==> src/rtl/mem_arbiter.sv <==
// mem_arbiter: serialises the mp4 instruction-fetch and load/store ports onto one word-level memory port.
// Build option MEM_ARB_ROUND_ROBIN_EN alternates grants under contention; otherwise data always wins.
module mem_arbiter (
  input  logic        clk,
  input  logic        rst,
  input  logic        inst_read,
  input  logic [31:0] inst_addr,
  output logic        inst_resp,
  output logic [31:0] inst_rdata,
  input  logic        data_read,
  input  logic        data_write,
  input  logic [3:0]  data_mbe,
  input  logic [31:0] data_addr,
  input  logic [31:0] data_wdata,
  output logic        data_resp,
  output logic [31:0] data_rdata,
  output logic        mem_read,
  output logic        mem_write,
  output logic [3:0]  mem_mbe,
  output logic [31:0] mem_addr,
  output logic [31:0] mem_wdata,
  input  logic        mem_resp,
  input  logic [31:0] mem_rdata
);

  typedef enum logic [1:0] {
    IDLE      = 2'd0,
    INST_BUSY = 2'd1,
    DATA_BUSY = 2'd2
  } state_e;

  state_e      state_q, state_d;
  logic [31:0] addr_q, addr_d;
  logic [31:0] wdata_q, wdata_d;
  logic [3:0]  mbe_q, mbe_d;
  logic        mem_read_q, mem_read_d;
  logic        mem_write_q, mem_write_d;
  logic        inst_req_s;
  logic        data_req_s;
  logic        grant_data_s;

  assign inst_req_s = inst_read;
  assign data_req_s = data_read | data_write;

`ifdef MEM_ARB_ROUND_ROBIN_EN
  // last_grant_q: 1'b1 = data was granted last, 1'b0 = inst (reset value, so data wins first contention)
  logic last_grant_q, last_grant_d;

  // Contention goes to whichever port was not granted last
  always_comb begin
    if (inst_req_s && data_req_s) begin
      grant_data_s = ~last_grant_q;
    end else begin
      grant_data_s = data_req_s;
    end
  end
`else
  assign grant_data_s = data_req_s;
`endif

  // Next-state, latched transaction and response strobes
  always_comb begin
    state_d     = state_q;
    addr_d      = addr_q;
    wdata_d     = wdata_q;
    mbe_d       = mbe_q;
    mem_read_d  = mem_read_q;
    mem_write_d = mem_write_q;
    inst_resp   = 1'b0;
    data_resp   = 1'b0;
`ifdef MEM_ARB_ROUND_ROBIN_EN
    last_grant_d = last_grant_q;
`endif
    case (state_q)
      IDLE: begin
        if (grant_data_s) begin
          state_d     = DATA_BUSY;
          addr_d      = data_addr;
          wdata_d     = data_wdata;
          mbe_d       = data_mbe;
          mem_write_d = data_write;  // read+write together is a write
          mem_read_d  = ~data_write;
`ifdef MEM_ARB_ROUND_ROBIN_EN
          last_grant_d = 1'b1;
`endif
        end else if (inst_req_s) begin
          state_d     = INST_BUSY;
          addr_d      = inst_addr;
          mbe_d       = 4'hF;
          mem_read_d  = 1'b1;
          mem_write_d = 1'b0;
`ifdef MEM_ARB_ROUND_ROBIN_EN
          last_grant_d = 1'b0;
`endif
        end else begin
          state_d = IDLE;
        end
      end
      INST_BUSY: begin
        if (mem_resp) begin
          inst_resp   = 1'b1;
          state_d     = IDLE;
          mem_read_d  = 1'b0;
          mem_write_d = 1'b0;
        end else begin
          state_d = INST_BUSY;
        end
      end
      DATA_BUSY: begin
        if (mem_resp) begin
          data_resp   = 1'b1;
          state_d     = IDLE;
          mem_read_d  = 1'b0;
          mem_write_d = 1'b0;
        end else begin
          state_d = DATA_BUSY;
        end
      end
      default: begin
        state_d     = IDLE;
        mem_read_d  = 1'b0;
        mem_write_d = 1'b0;
      end
    endcase
  end

  // State and memory-port registers; reset abandons any transaction in flight
  always_ff @(posedge clk) begin
    if (!rst) begin
      state_q     <= IDLE;
      addr_q      <= 32'h0000_0000;
      wdata_q     <= 32'h0000_0000;
      mbe_q       <= 4'h0;
      mem_read_q  <= 1'b0;
      mem_write_q <= 1'b0;
`ifdef MEM_ARB_ROUND_ROBIN_EN
      last_grant_q <= 1'b0;
`endif
    end else begin
      state_q     <= state_d;
      addr_q      <= addr_d;
      wdata_q     <= wdata_d;
      mbe_q       <= mbe_d;
      mem_read_q  <= mem_read_d;
      mem_write_q <= mem_write_d;
`ifdef MEM_ARB_ROUND_ROBIN_EN
      last_grant_q <= last_grant_d;
`endif
    end
  end

  assign mem_read   = mem_read_q;
  assign mem_write  = mem_write_q;
  assign mem_addr   = addr_q;
  assign mem_wdata  = wdata_q;
  assign mem_mbe    = mbe_q;
  assign inst_rdata = mem_rdata;
  assign data_rdata = mem_rdata;

endmodule

==> config.mk <==
export PLATFORM = asap7
export DESIGN_NAME = mem_arbiter
export DESIGN_NICKNAME = d
export VERILOG_FILES = /design/src/rtl/mem_arbiter.sv
export SDC_FILE = /design/constraint.sdc
export NUM_CORES = 1
export LEC_CHECK = 0
export BUFFER_PORTS_ARGS = -buffer_cell BUFx2_ASAP7_75t_R
export CAP_MARGIN = 0
export CORE_MARGIN = 0.75
export CORE_UTILIZATION = 40
export CORNER = TC
export CTS_BUF_LIST = BUFx4_ASAP7_75t_R
export DETAILED_ROUTE_END_ITERATION = 16
export PLACE_DENSITY = 0.82
export SYNTH_ARGS = -nofsm -noshare
export SYNTH_HDL_FRONTEND = slang
export SYNTH_SLANG_ARGS = --single-unit
==> constraint.sdc <==
# times in ps, capacitances in fF
create_clock -name clk -period 290 [get_ports clk]
set_clock_uncertainty 20 [all_clocks]
set_input_delay 72.5 -clock clk [delete_from_list [all_inputs] [get_ports clk]]
set_output_delay 72.5 -clock clk [all_outputs]
set_load 2 [all_outputs]
==> out/results.txt, run 1 <==
outcome -> finished, final reports clean
global route overflow -> 0
Crit path depth -> 3
Detail Placement HPWL -> 860 µm
final net count -> 708
Fin Hold WS -> 19.5 ps
share of layout cells above drive strength 1 -> 0.558
die span in y -> 13.0 µm
CTS Sinks -> 72
Clock Path Buffers -> 2
fmax -> 3480 MHz
Avg Cell Area, Syn -> 0.115 µm²
FP Rows -> 42
sequential share of the synthesized area -> 0.395
IO Count -> 274
post-DR wirelength/cell -> 1.74 µm
Overall Global Routing Usage -> 0.0830
width of the chip -> 13.0 µm
Final setup violation count -> 0
drt pass-1 iters -> 3
Power Density -> 11600 mW/mm²
number of hold buffers added after cts -> 0
XOR/XNOR Fraction of Synth Area -> 0
vias per cell -> 6.40
Worst-path clk slew -> 24 ps
worst slew pin tran -> 113 ps
first-pass GRT wire length -> 1820 µm
most frequent cell after synthesis -> BUFx2
Skew-Pair Late Insertion Delay -> 63 ps
Iteration-0 DRC Markers -> 83
top_reg_cell synth -> DFFHQNx1
DRC viols -> 0
crit path max fanout -> 4
Worst Setup End Kind -> primary output
Crit Path Class -> flip-flop to primary output
max-slew violations -> 0
post-synthesis adder-cell area fraction -> 0
clk root buf -> BUFx4
Final ANT Viol Nets -> 0
Compound-Gate Fraction of Synth Area -> 0.274
Synth top area share -> 0.395
FF+latch count, synth -> 72
cell count after synthesis -> 462
Detailed Route WL -> 1150 µm
Post-Place Cell Area -> 62.4 µm²
reg2reg path depth -> 6
Top delay family on crit path -> flip-flops
CP Data Arrival Time -> 194 ps
area grow syn2layout -> 21.0%
relative slew slack -> 0.646
period utilization -> 0.989
worst endpoint required time -> 198 ps
Max-Cap Viols -> 0
Mapped Area -> 53.1 µm²
RSZ-0062 raised after global routing -> yes
H-tree depth -> 3
Ys Warns -> 1
vias post-DR -> 4216
Async SR Flop Fraction -> 0
Synth top cells by count -> 84 x BUFx2, 73 x INVx1, 72 x DFFHQNx1, 72 x OA211x2, 64 x AO21x1
largest family of logic cells by synthesized area -> compound AO/OA/AOI/OAI gates
Placer Congestion -> 0.550
CP Cell Sequence -> INVx2 > AND3x1 > BUFx3
largest net degree at the start of global routing -> 73
dominant cell type by area after synthesis -> DFFHQNx1
Hold/Removal Path Class -> primary input to flip-flop
largest cells by area after synthesis -> DFFHQNx1 40%, OA211x2 16%, BUFx2 12%
CTS tree -> done
worst hold stages -> 2
min cycle time layout -> 287 ps
vias in the first global route -> 4283
core area -> 130 µm²
Static Leakage -> 55.6 nW
Design Area, Final -> 64.3 µm²
Synth cell types -> 17
CP Launch Type -> flip-flop
simple-gate share of the synthesized area -> 0.134
n_diodes -> 0
number of I/O port buffers -> 177
synthesized netlist net count -> 600
Crit path largest cell delay -> 66 ps
VDD IR max -> 0.00352 V
Initial Utilization -> 0.407
Buffers & Inverters on Critical Path -> 2
Die ar. -> 170 µm²
final hold vios -> 0
total CTS buffers -> 9
Crit-path slowest cell -> DFFHQNx2
[area by class of cell]
class	count	area (µm²)
Clock buffer	10	1.02
Clock inverter	6	0.365
Fill cell	668	66.1
Inverter	73	3.22
Multi-Input combinational cell	222	21.7
Sequential cell	72	21.0
Tap cell	84	2.45
Timing Repair Buffer	192	14.5
[per-stage QoR]
stage               std cells  utilization  total power [W]  setup WS [ps]  TNS, ps
CTS                       658        0.492         0.000753          0.582        0
floorplan                 462            -         0.000542           48.2        0
finish                    659        0.493         0.000749           3.05        0
global route              659        0.493         0.000775          -3.29    -3.29
global placement          638        0.478         0.000586           14.9        0
detailed placement        638        0.478         0.000590           12.2        0
[layer usage]
metal | part of all wire | global-route usage | vias up | routed length (µm)
M1 | - | - | 1656 | -
M2 | 0.35 | 0.162 | 2068 | 401
M3 | 0.45 | 0.164 | 305 | 520
M4 | 0.12 | 0.0476 | 163 | 143
M5 | 0.067 | 0.0317 | 24 | 77
M6 | 0.0035 | 0.00388 | 0 | 4
M7 | 0 | 0 | - | 0
[cell families (layout without fill, tap and decap cells)]
logic type,after synthesis,in the layout
AND/OR/NAND/NOR,81,81
AO/OA/AOI/OAI,141,141
flip-flops,72,72
buffers and inverters,168,281
[path summary, 6_finish.rpt]
| path | end | from | slack (ps) |
|---|---|---|---|
| setup reg to reg | mem_wdata[1] | state_q[0] | 6 |
| hold / removal | mem_wdata[28] | data_wdata[28] | 19 |
| hold reg to reg | mem_addr[12] | mem_addr[12] | 63 |
| setup / recovery | data_resp | state_q[1] | 3 |
[cells in the final DEF, fill, tap and decap left out]
| master | netlist | layout |
|---|---|---|
| AND2x2 | 32 | 32 |
| NAND2x1 | 37 | 37 |
| OAI21x1 | 3 | 3 |
| BUFx3 | 7 | 12 |
| AND3x1 | 5 | 5 |
| INVx1 | 73 | 71 |
| BUFx4 | 0 | 10 |
| OR2x2 | 2 | 2 |
| INVx2 | 0 | 7 |
| BUFx6f | 2 | 5 |
| DFFHQNx1 | 72 | 70 |
| OR3x1 | 1 | 1 |
| INVx3 | 0 | 1 |
| OA21x2 | 2 | 2 |
| AO21x1 | 64 | 64 |
| DFFHQNx2 | 0 | 2 |
| BUFx2 | 84 | 175 |
| OA211x2 | 72 | 72 |
| AND2x4 | 1 | 1 |
| NOR2x1 | 3 | 3 |
[power by group]
part / internal [W] / switching, W / total, W
Sequential: 0.000337 / 0.0000172 / 0.000355
Combinational: 0.000120 / 0.000105 / 0.000225
Clock: 0.0000675 / 0.000102 / 0.000169
[flip-flops by register name, summed over array words and instances, names as in the netlist]
register	count
mem_addr	32
mem_mbe	4
mem_read	1
mem_wdata	32
mem_write	1
state_q	2
[repair_timing]
| action | in CTS | in global routing |
|---|---|---|
| setup buffers | 4 | 1 |
| resized for setup | 4 | 2 |
| endpoints found under the setup margin | 2 | 2 |
(Power assumes the default switching activity.)
==> run 2: changes to the inputs <==
--- a/config.mk
+++ b/config.mk
@@ -16,3 +16,4 @@
 export SYNTH_ARGS = -nofsm -noshare
 export SYNTH_HDL_FRONTEND = slang
 export SYNTH_SLANG_ARGS = --single-unit
+export TNS_END_PERCENT = 30
==> constraint.sdc (replaced) <==
# times in ps, capacitances in fF
create_clock -name clk -period 290 [get_ports clk]
set_clock_uncertainty 20 [all_clocks]
set_input_delay 43.5 -clock clk [delete_from_list [all_inputs] [get_ports clk]]
set_output_delay 43.5 -clock clk [all_outputs]
set_load 2 [all_outputs]
==> out/results.txt, run 2 (same netlist as run 1, synthesis figures left out) <==
Crit path depth -> 4 (+1)
Crit-path slowest cell -> DFFHQNx1
CP Data Arrival Time -> 218 ps (+23 ps)
CP Launch Type -> flip-flop
Initial Utilization -> 0.407 (unchanged)
relative slew slack -> 0.700 (+0.0542)
PnR Total Power -> 0.000761 W (+1.7%)
Detailed Route WL -> 1180 µm (+2.8%)
area grow syn2layout -> 25.3%
Max-Cap Viols -> 0 (unchanged)
Switching Fraction -> 0.301 (+0.00217)
min cycle time layout -> 281 ps (-5.66 ps)
commonest non-fill, non-tap cell in the layout -> BUFx2
Top delay family on crit path -> buffers and inverters
width of the chip -> 13.0 µm (unchanged)
total CTS buffers -> 9 (unchanged)
Detail Placement HPWL -> 864 µm (+0.48%)
final net count -> 740 (+4.5%)
worst endpoint required time -> 227 ps (+29 ps)
final hold vios -> 0 (unchanged)
Static Leakage -> 57.3 nW (+3.1%)
period utilization -> 0.970 (-0.0195)
die span in y -> 13.0 µm (unchanged)
clk root buf -> BUFx4
core area -> 130 µm² (unchanged)
max-slew violations -> 0 (unchanged)
share of layout cells above drive strength 1 -> 0.577 (+0.0183)
FF-to-FF setup slack -> 42 ps (+36 ps)
drt pass-1 iters -> 3 (unchanged)
fmax -> 3560 MHz (+2.0%)
post-DR wirelength/cell -> 1.71 µm (-2.0%)
CTS tree -> done
worst slew pin tran -> 96.0 ps (-17.3 ps)
Pint -> 0.000532 W (+1.3%)
Power Density -> 11400 mW/mm² (-1.8%)
Skew-Pair Late Insertion Delay -> 62 ps (about the same)
outcome -> finished, final reports clean
Fin Hold WS -> 5.78 ps (-13.7 ps)
IO Count -> 274 (unchanged)
Crit path largest cell delay -> 56 ps (-10 ps)
Crit Path Class -> flip-flop to primary output
final core utilization -> 0.511 (+0.0174)
PnR worst setup slack -> 8.71 ps (+5.66 ps)
vias post-DR -> 4373 (+3.7%)
Die ar. -> 170 µm² (unchanged)
post-route setup TNS -> 0 ps (unchanged)
crit path max fanout -> 6 (+2)
clock share of power -> 0.229 (+0.003)
reg2reg path depth -> 5 (-1)
register share of total power -> 0.465 (-0.008)
Overall Global Routing Usage -> 0.0849 (+0.00184)
n_diodes -> 0 (unchanged)
Hold/Removal Path Class -> primary input to flip-flop
sequential cell area -> 21.0 µm² (-0.14%)
most frequent cells in the layout -> 213 x BUFx2, 72 x INVx1, 72 x OA211x2, 72 x DFFHQNx1, 64 x AO21x1
Worst-path clk slew -> 23 ps (about the same)
largest net degree at the start of global routing -> 73 (unchanged)
Placer Congestion -> 0.574 (+4.3%)
H-tree depth -> 3 (unchanged)
VDD IR max -> 0.00389 V (+11%)
first-pass GRT wire length -> 1860 µm (+2.6%)
vias per cell -> 6.33 (-1.1%)
fillcell total -> 669 (+0.15%)
CP Cell Sequence -> BUFx3 > INVx1 > AND3x1 > BUFx2
Iteration-0 DRC Markers -> 73 (-12%)
switching pwr -> 0.000229 W (+2.4%)
FP Rows -> 42 (unchanged)
Worst Setup End Kind -> primary output
Final ANT Viol Nets -> 0 (unchanged)
DRC viols -> 0 (unchanged)
Final setup violation count -> 0 (unchanged)
pre-CTS setup slack -> 44.4 ps (+32.3 ps)
number of I/O port buffers -> 177 (unchanged)
vias in the first global route -> 4338 (+1.3%)
worst hold stages -> 3 (+1)
area of the multi-input gates -> 21.7 µm² (unchanged)
Buffers & Inverters on Critical Path -> 3 (+1)
combinational group share of total power -> 0.306 (+0.006)
CTS Sinks -> 72 (unchanged)
global route overflow -> 0 (unchanged)
Clock Path Buffers -> 2 (unchanged)
[run 2: cell count changes in the layout (fill, tap and decap cells not counted), sizes merged]
cell	before	now
BUF	202	234
[run 2: area by class of cell]
cell class | instances | share of cell area
Clock buffer | 10 | 0.0153
Clock inverter | 6 | 0.00657
Inverter | 73 | 0.0482
Multi-Input combinational cell | 222 | 0.326
Sequential cell | 72 | 0.315
Tap cell | 84 | 0.0368
Timing Repair Buffer | 224 | 0.252
[run 2: repair_timing]
item                       4_1_cts  5_1_grt
resized for setup                0        1
hold buffers                    36        0
hold endpoints to repair        36        0
setup buffers                    0        1
setup endpoints to repair        0        2
[run 2: metal layers]
layer | wire (µm) | GRT usage | up-vias
M7 | 0 | 0 | -
M6 | 4 | 0.00388 | 0
M5 | 81 | 0.0393 | 24
M4 | 153 | 0.0390 | 155
M3 | 537 | 0.170 | 343
M2 | 403 | 0.166 | 2131
M1 | - | - | 1720
[run 2: final timing paths]
kind | from | endpoint
setup / recovery | state_q[1] | data_resp
hold / removal | data_write | mem_write
hold reg to reg | mem_addr[20] | mem_addr[20]
setup reg to reg | state_q[1] | mem_wdata[2]
[run 2: worst reg2reg max path, delay by kind of cell, from the launching register on]
family          cells  stage delay [ps]
compound gates      2               91
buf+inv             2               56
flops               1               56
simple gates        1               20
[run 2: power by group through the flow]
stage | Sequential, W | Clock [W] | Combinational, W
2_1_floorplan | 0.000364 | 0 | 0.000177
3_3_place_gp | 0.000366 | 0 | 0.000220
3_5_place_dp | 0.000366 | 0 | 0.000224
4_1_cts | 0.000354 | 0.000178 | 0.000233
5_1_grt | 0.000356 | 0.000188 | 0.000245
6_report | 0.000354 | 0.000175 | 0.000233
[run 2: metrics by stage]
| step | cell area [µm²] | instances |
|---|---|---|
| after CTS | 66.5 | 690 |
| after detailed placement | 62.4 | 638 |
| final | 66.6 | 691 |
| after floorplan | 53.1 | 462 |
| after global placement | 62.4 | 638 |
| after global routing | 66.6 | 691 |
==> run 3: changes to the inputs <==
--- a/config.mk
+++ b/config.mk
@@ -7,7 +7,6 @@
 export LEC_CHECK = 0
 export BUFFER_PORTS_ARGS = -buffer_cell BUFx2_ASAP7_75t_R
 export CAP_MARGIN = 0
-export CORE_MARGIN = 0.75
 export CORE_UTILIZATION = 40
 export CORNER = TC
 export CTS_BUF_LIST = BUFx4_ASAP7_75t_R
==> out/results.txt, run 3 (same netlist as run 1, synthesis figures left out) <==
outcome -> finished, final reports clean
global route overflow -> 0 (unchanged)
FP Rows -> 42 (unchanged)
Hold Path Sink -> mem_write
Overall Global Routing Usage -> 0.0815 (-0.00332)
Hold/Removal Path Class -> primary input to flip-flop
n_diodes -> 0 (unchanged)
switching pwr -> 0.000231 W (+0.85%)
min cycle time layout -> 277 ps (-3.89 ps)
post-CTS setup buffer count -> 0 (unchanged)
reg2reg path depth -> 5 (unchanged)
Crit Reg-Reg Endpoint -> mem_addr[18]
post-DR wirelength/cell -> 1.75 µm (+2.5%)
combinational group share of total power -> 0.306 (about the same)
Final setup violation count -> 0 (unchanged)
relative slew slack -> 0.725 (+0.0249)
VDD IR max -> 0.00335 V (-14%)
first-pass GRT wire length -> 1930 µm (+3.4%)
drt pass-1 iters -> 3 (unchanged)
Power Density -> 11400 mW/mm² (-0.37%)
clock share of power -> 0.226 (-0.003)
Iteration-0 DRC Markers -> 126 (+73%)
Placer Congestion -> 0.578 (+0.68%)
CP Data Arrival Time -> 214 ps (-4 ps)
register share of total power -> 0.468 (+0.003)
Worst-path clk slew -> 23 ps (about the same)
Detail Placement HPWL -> 902 µm (+4.4%)
worst slew pin tran -> 88.0 ps (-7.98 ps)
share of layout cells above drive strength 1 -> 0.578 (+0.000951)
total CTS buffers -> 9 (unchanged)
max-slew violations -> 0 (unchanged)
HP Start -> data_write
clk root buf -> BUFx4
H-tree depth -> 3 (unchanged)
Final ANT Viol Nets -> 0 (unchanged)
final net count -> 739 (-0.14%)
area of the multi-input gates -> 21.7 µm² (unchanged)
worst endpoint required time -> 227 ps (about the same)
vias per cell -> 6.18 (-2.4%)
reg2reg start -> state_q[0]
Post-Place Cell Area -> 62.4 µm² (unchanged)
number of I/O port buffers -> 177 (unchanged)
CTS tree -> done
Skew-Pair Late Insertion Delay -> 61 ps (about the same)
crit path max fanout -> 6 (unchanged)
IO Count -> 274 (unchanged)
final hold vios -> 0 (unchanged)
RSZ-0062 raised after global routing -> no
largest net degree at the start of global routing -> 73 (unchanged)
sequential cell area -> 21.0 µm² (unchanged)
area grow syn2layout -> 25.0%
Worst Setup End Kind -> primary output
FF-to-FF setup slack -> 63 ps (+21 ps)
Clock Path Buffers -> 2 (unchanged)
most frequent cells in the layout -> 213 x BUFx2, 72 x OA211x2, 72 x DFFHQNx1
post-route setup TNS -> 0 ps (unchanged)
Die ar. -> 183 µm² (+7.8%)
commonest non-fill, non-tap cell in the layout -> BUFx2
vias post-DR -> 4261 (-2.6%)
Design Area, Final -> 66.5 µm² (-0.20%)
Max-Cap Viols -> 0 (unchanged)
vias in the first global route -> 4334 (-0.092%)
DRC viols -> 0 (unchanged)
fillcell total -> 657 (-1.8%)
Initial Utilization -> 0.409 (+0.00192)
width of the chip -> 13.5 µm (+3.8%)
CP Launch Type -> flip-flop
Switching Fraction -> 0.306 (+0.00429)
die span in y -> 13.5 µm (+3.8%)
worst hold stages -> 3 (unchanged)
Crit Path Class -> flip-flop to primary output
Pint -> 0.000526 W (-1.2%)
Static Leakage -> 57.1 nW (-0.33%)
core area -> 130 µm² (-0.47%)
Detailed Route WL -> 1210 µm (+2.4%)
CTS Sinks -> 72 (unchanged)
fmax -> 3600 MHz (+1.4%)
period utilization -> 0.957 (-0.0134)
## run 3: cell count changes in the layout (fill, tap and decap cells not counted), sizes merged
cell	change
INV	+1
BUF	-2
## run 3: how the worst max path moves through the flow
stage                           from       endpoint  slack [ps]
after global placement    data_write   mem_addr[15]          51
after CTS                 state_q[1]      data_resp           2
after detailed placement  data_write   mem_addr[23]          49
after global routing      state_q[0]      inst_resp           3
after floorplan           state_q[1]  mem_wdata[27]          50
final                     state_q[1]      data_resp          13
## run 3: area by class of cell
class / instances / share of cell area
well taps: 84 / 0.0369
inverters: 73 / 0.0485
clock inverters: 7 / 0.00724
clock buffers: 9 / 0.0138
flip-flops and latches: 72 / 0.316
multi-input cells: 222 / 0.326
repair buffers: 223 / 0.251
## run 3: power groups by stage
stage | Sequential [W] | Clock, W | Combinational, W
6_report | 0.000354 | 0.000171 | 0.000232
5_1_grt | 0.000356 | 0.000183 | 0.000244
4_1_cts | 0.000354 | 0.000175 | 0.000233
3_5_place_dp | 0.000366 | 0 | 0.000224
3_3_place_gp | 0.000365 | 0 | 0.000221
2_1_floorplan | 0.000364 | 0 | 0.000177
## run 3: repair_timing
action | CTS | global route
gates resized for setup | 0 | 2
hold buffers | 36 | 0
endpoints found under the setup margin | 0 | 2
endpoints found under the hold margin | 36 | 0
## run 3: routing by layer
| metal | vias up | GRT usage | routed length (µm) |
|---|---|---|---|
| M7 | - | 0 | 0 |
| M5 | 21 | 0.0413 | 94 |
| M3 | 337 | 0.147 | 510 |
| M1 | 1718 | - | - |
| M6 | 0 | 0.00283 | 3 |
| M4 | 159 | 0.0537 | 183 |
| M2 | 2026 | 0.162 | 417 |
## run 3: critical path, cell delays in order, from the launching register on
cell and delay [ps]:
DFFHQNx1 58, BUFx3 29, INVx2 15, AND3x1 27, BUFx2 22
## run 3: stage by stage
| stage | power [W] | setup WS [ps] | hold WS (ps) | utilization | instances |
|---|---|---|---|---|---|
| after floorplan | 0.000542 | 50.5 | 42.9 | - | 462 |
| final | 0.000757 | 12.6 | 4.21 | 0.512 | 690 |
| after global routing | 0.000783 | 3.33 | 1.25 | 0.512 | 690 |
| after detailed placement | 0.000589 | 49.2 | 59.4 | 0.481 | 638 |
| after global placement | 0.000586 | 50.9 | 59.3 | 0.481 | 638 |
| after CTS | 0.000762 | 1.85 | 1.39 | 0.512 | 690 |
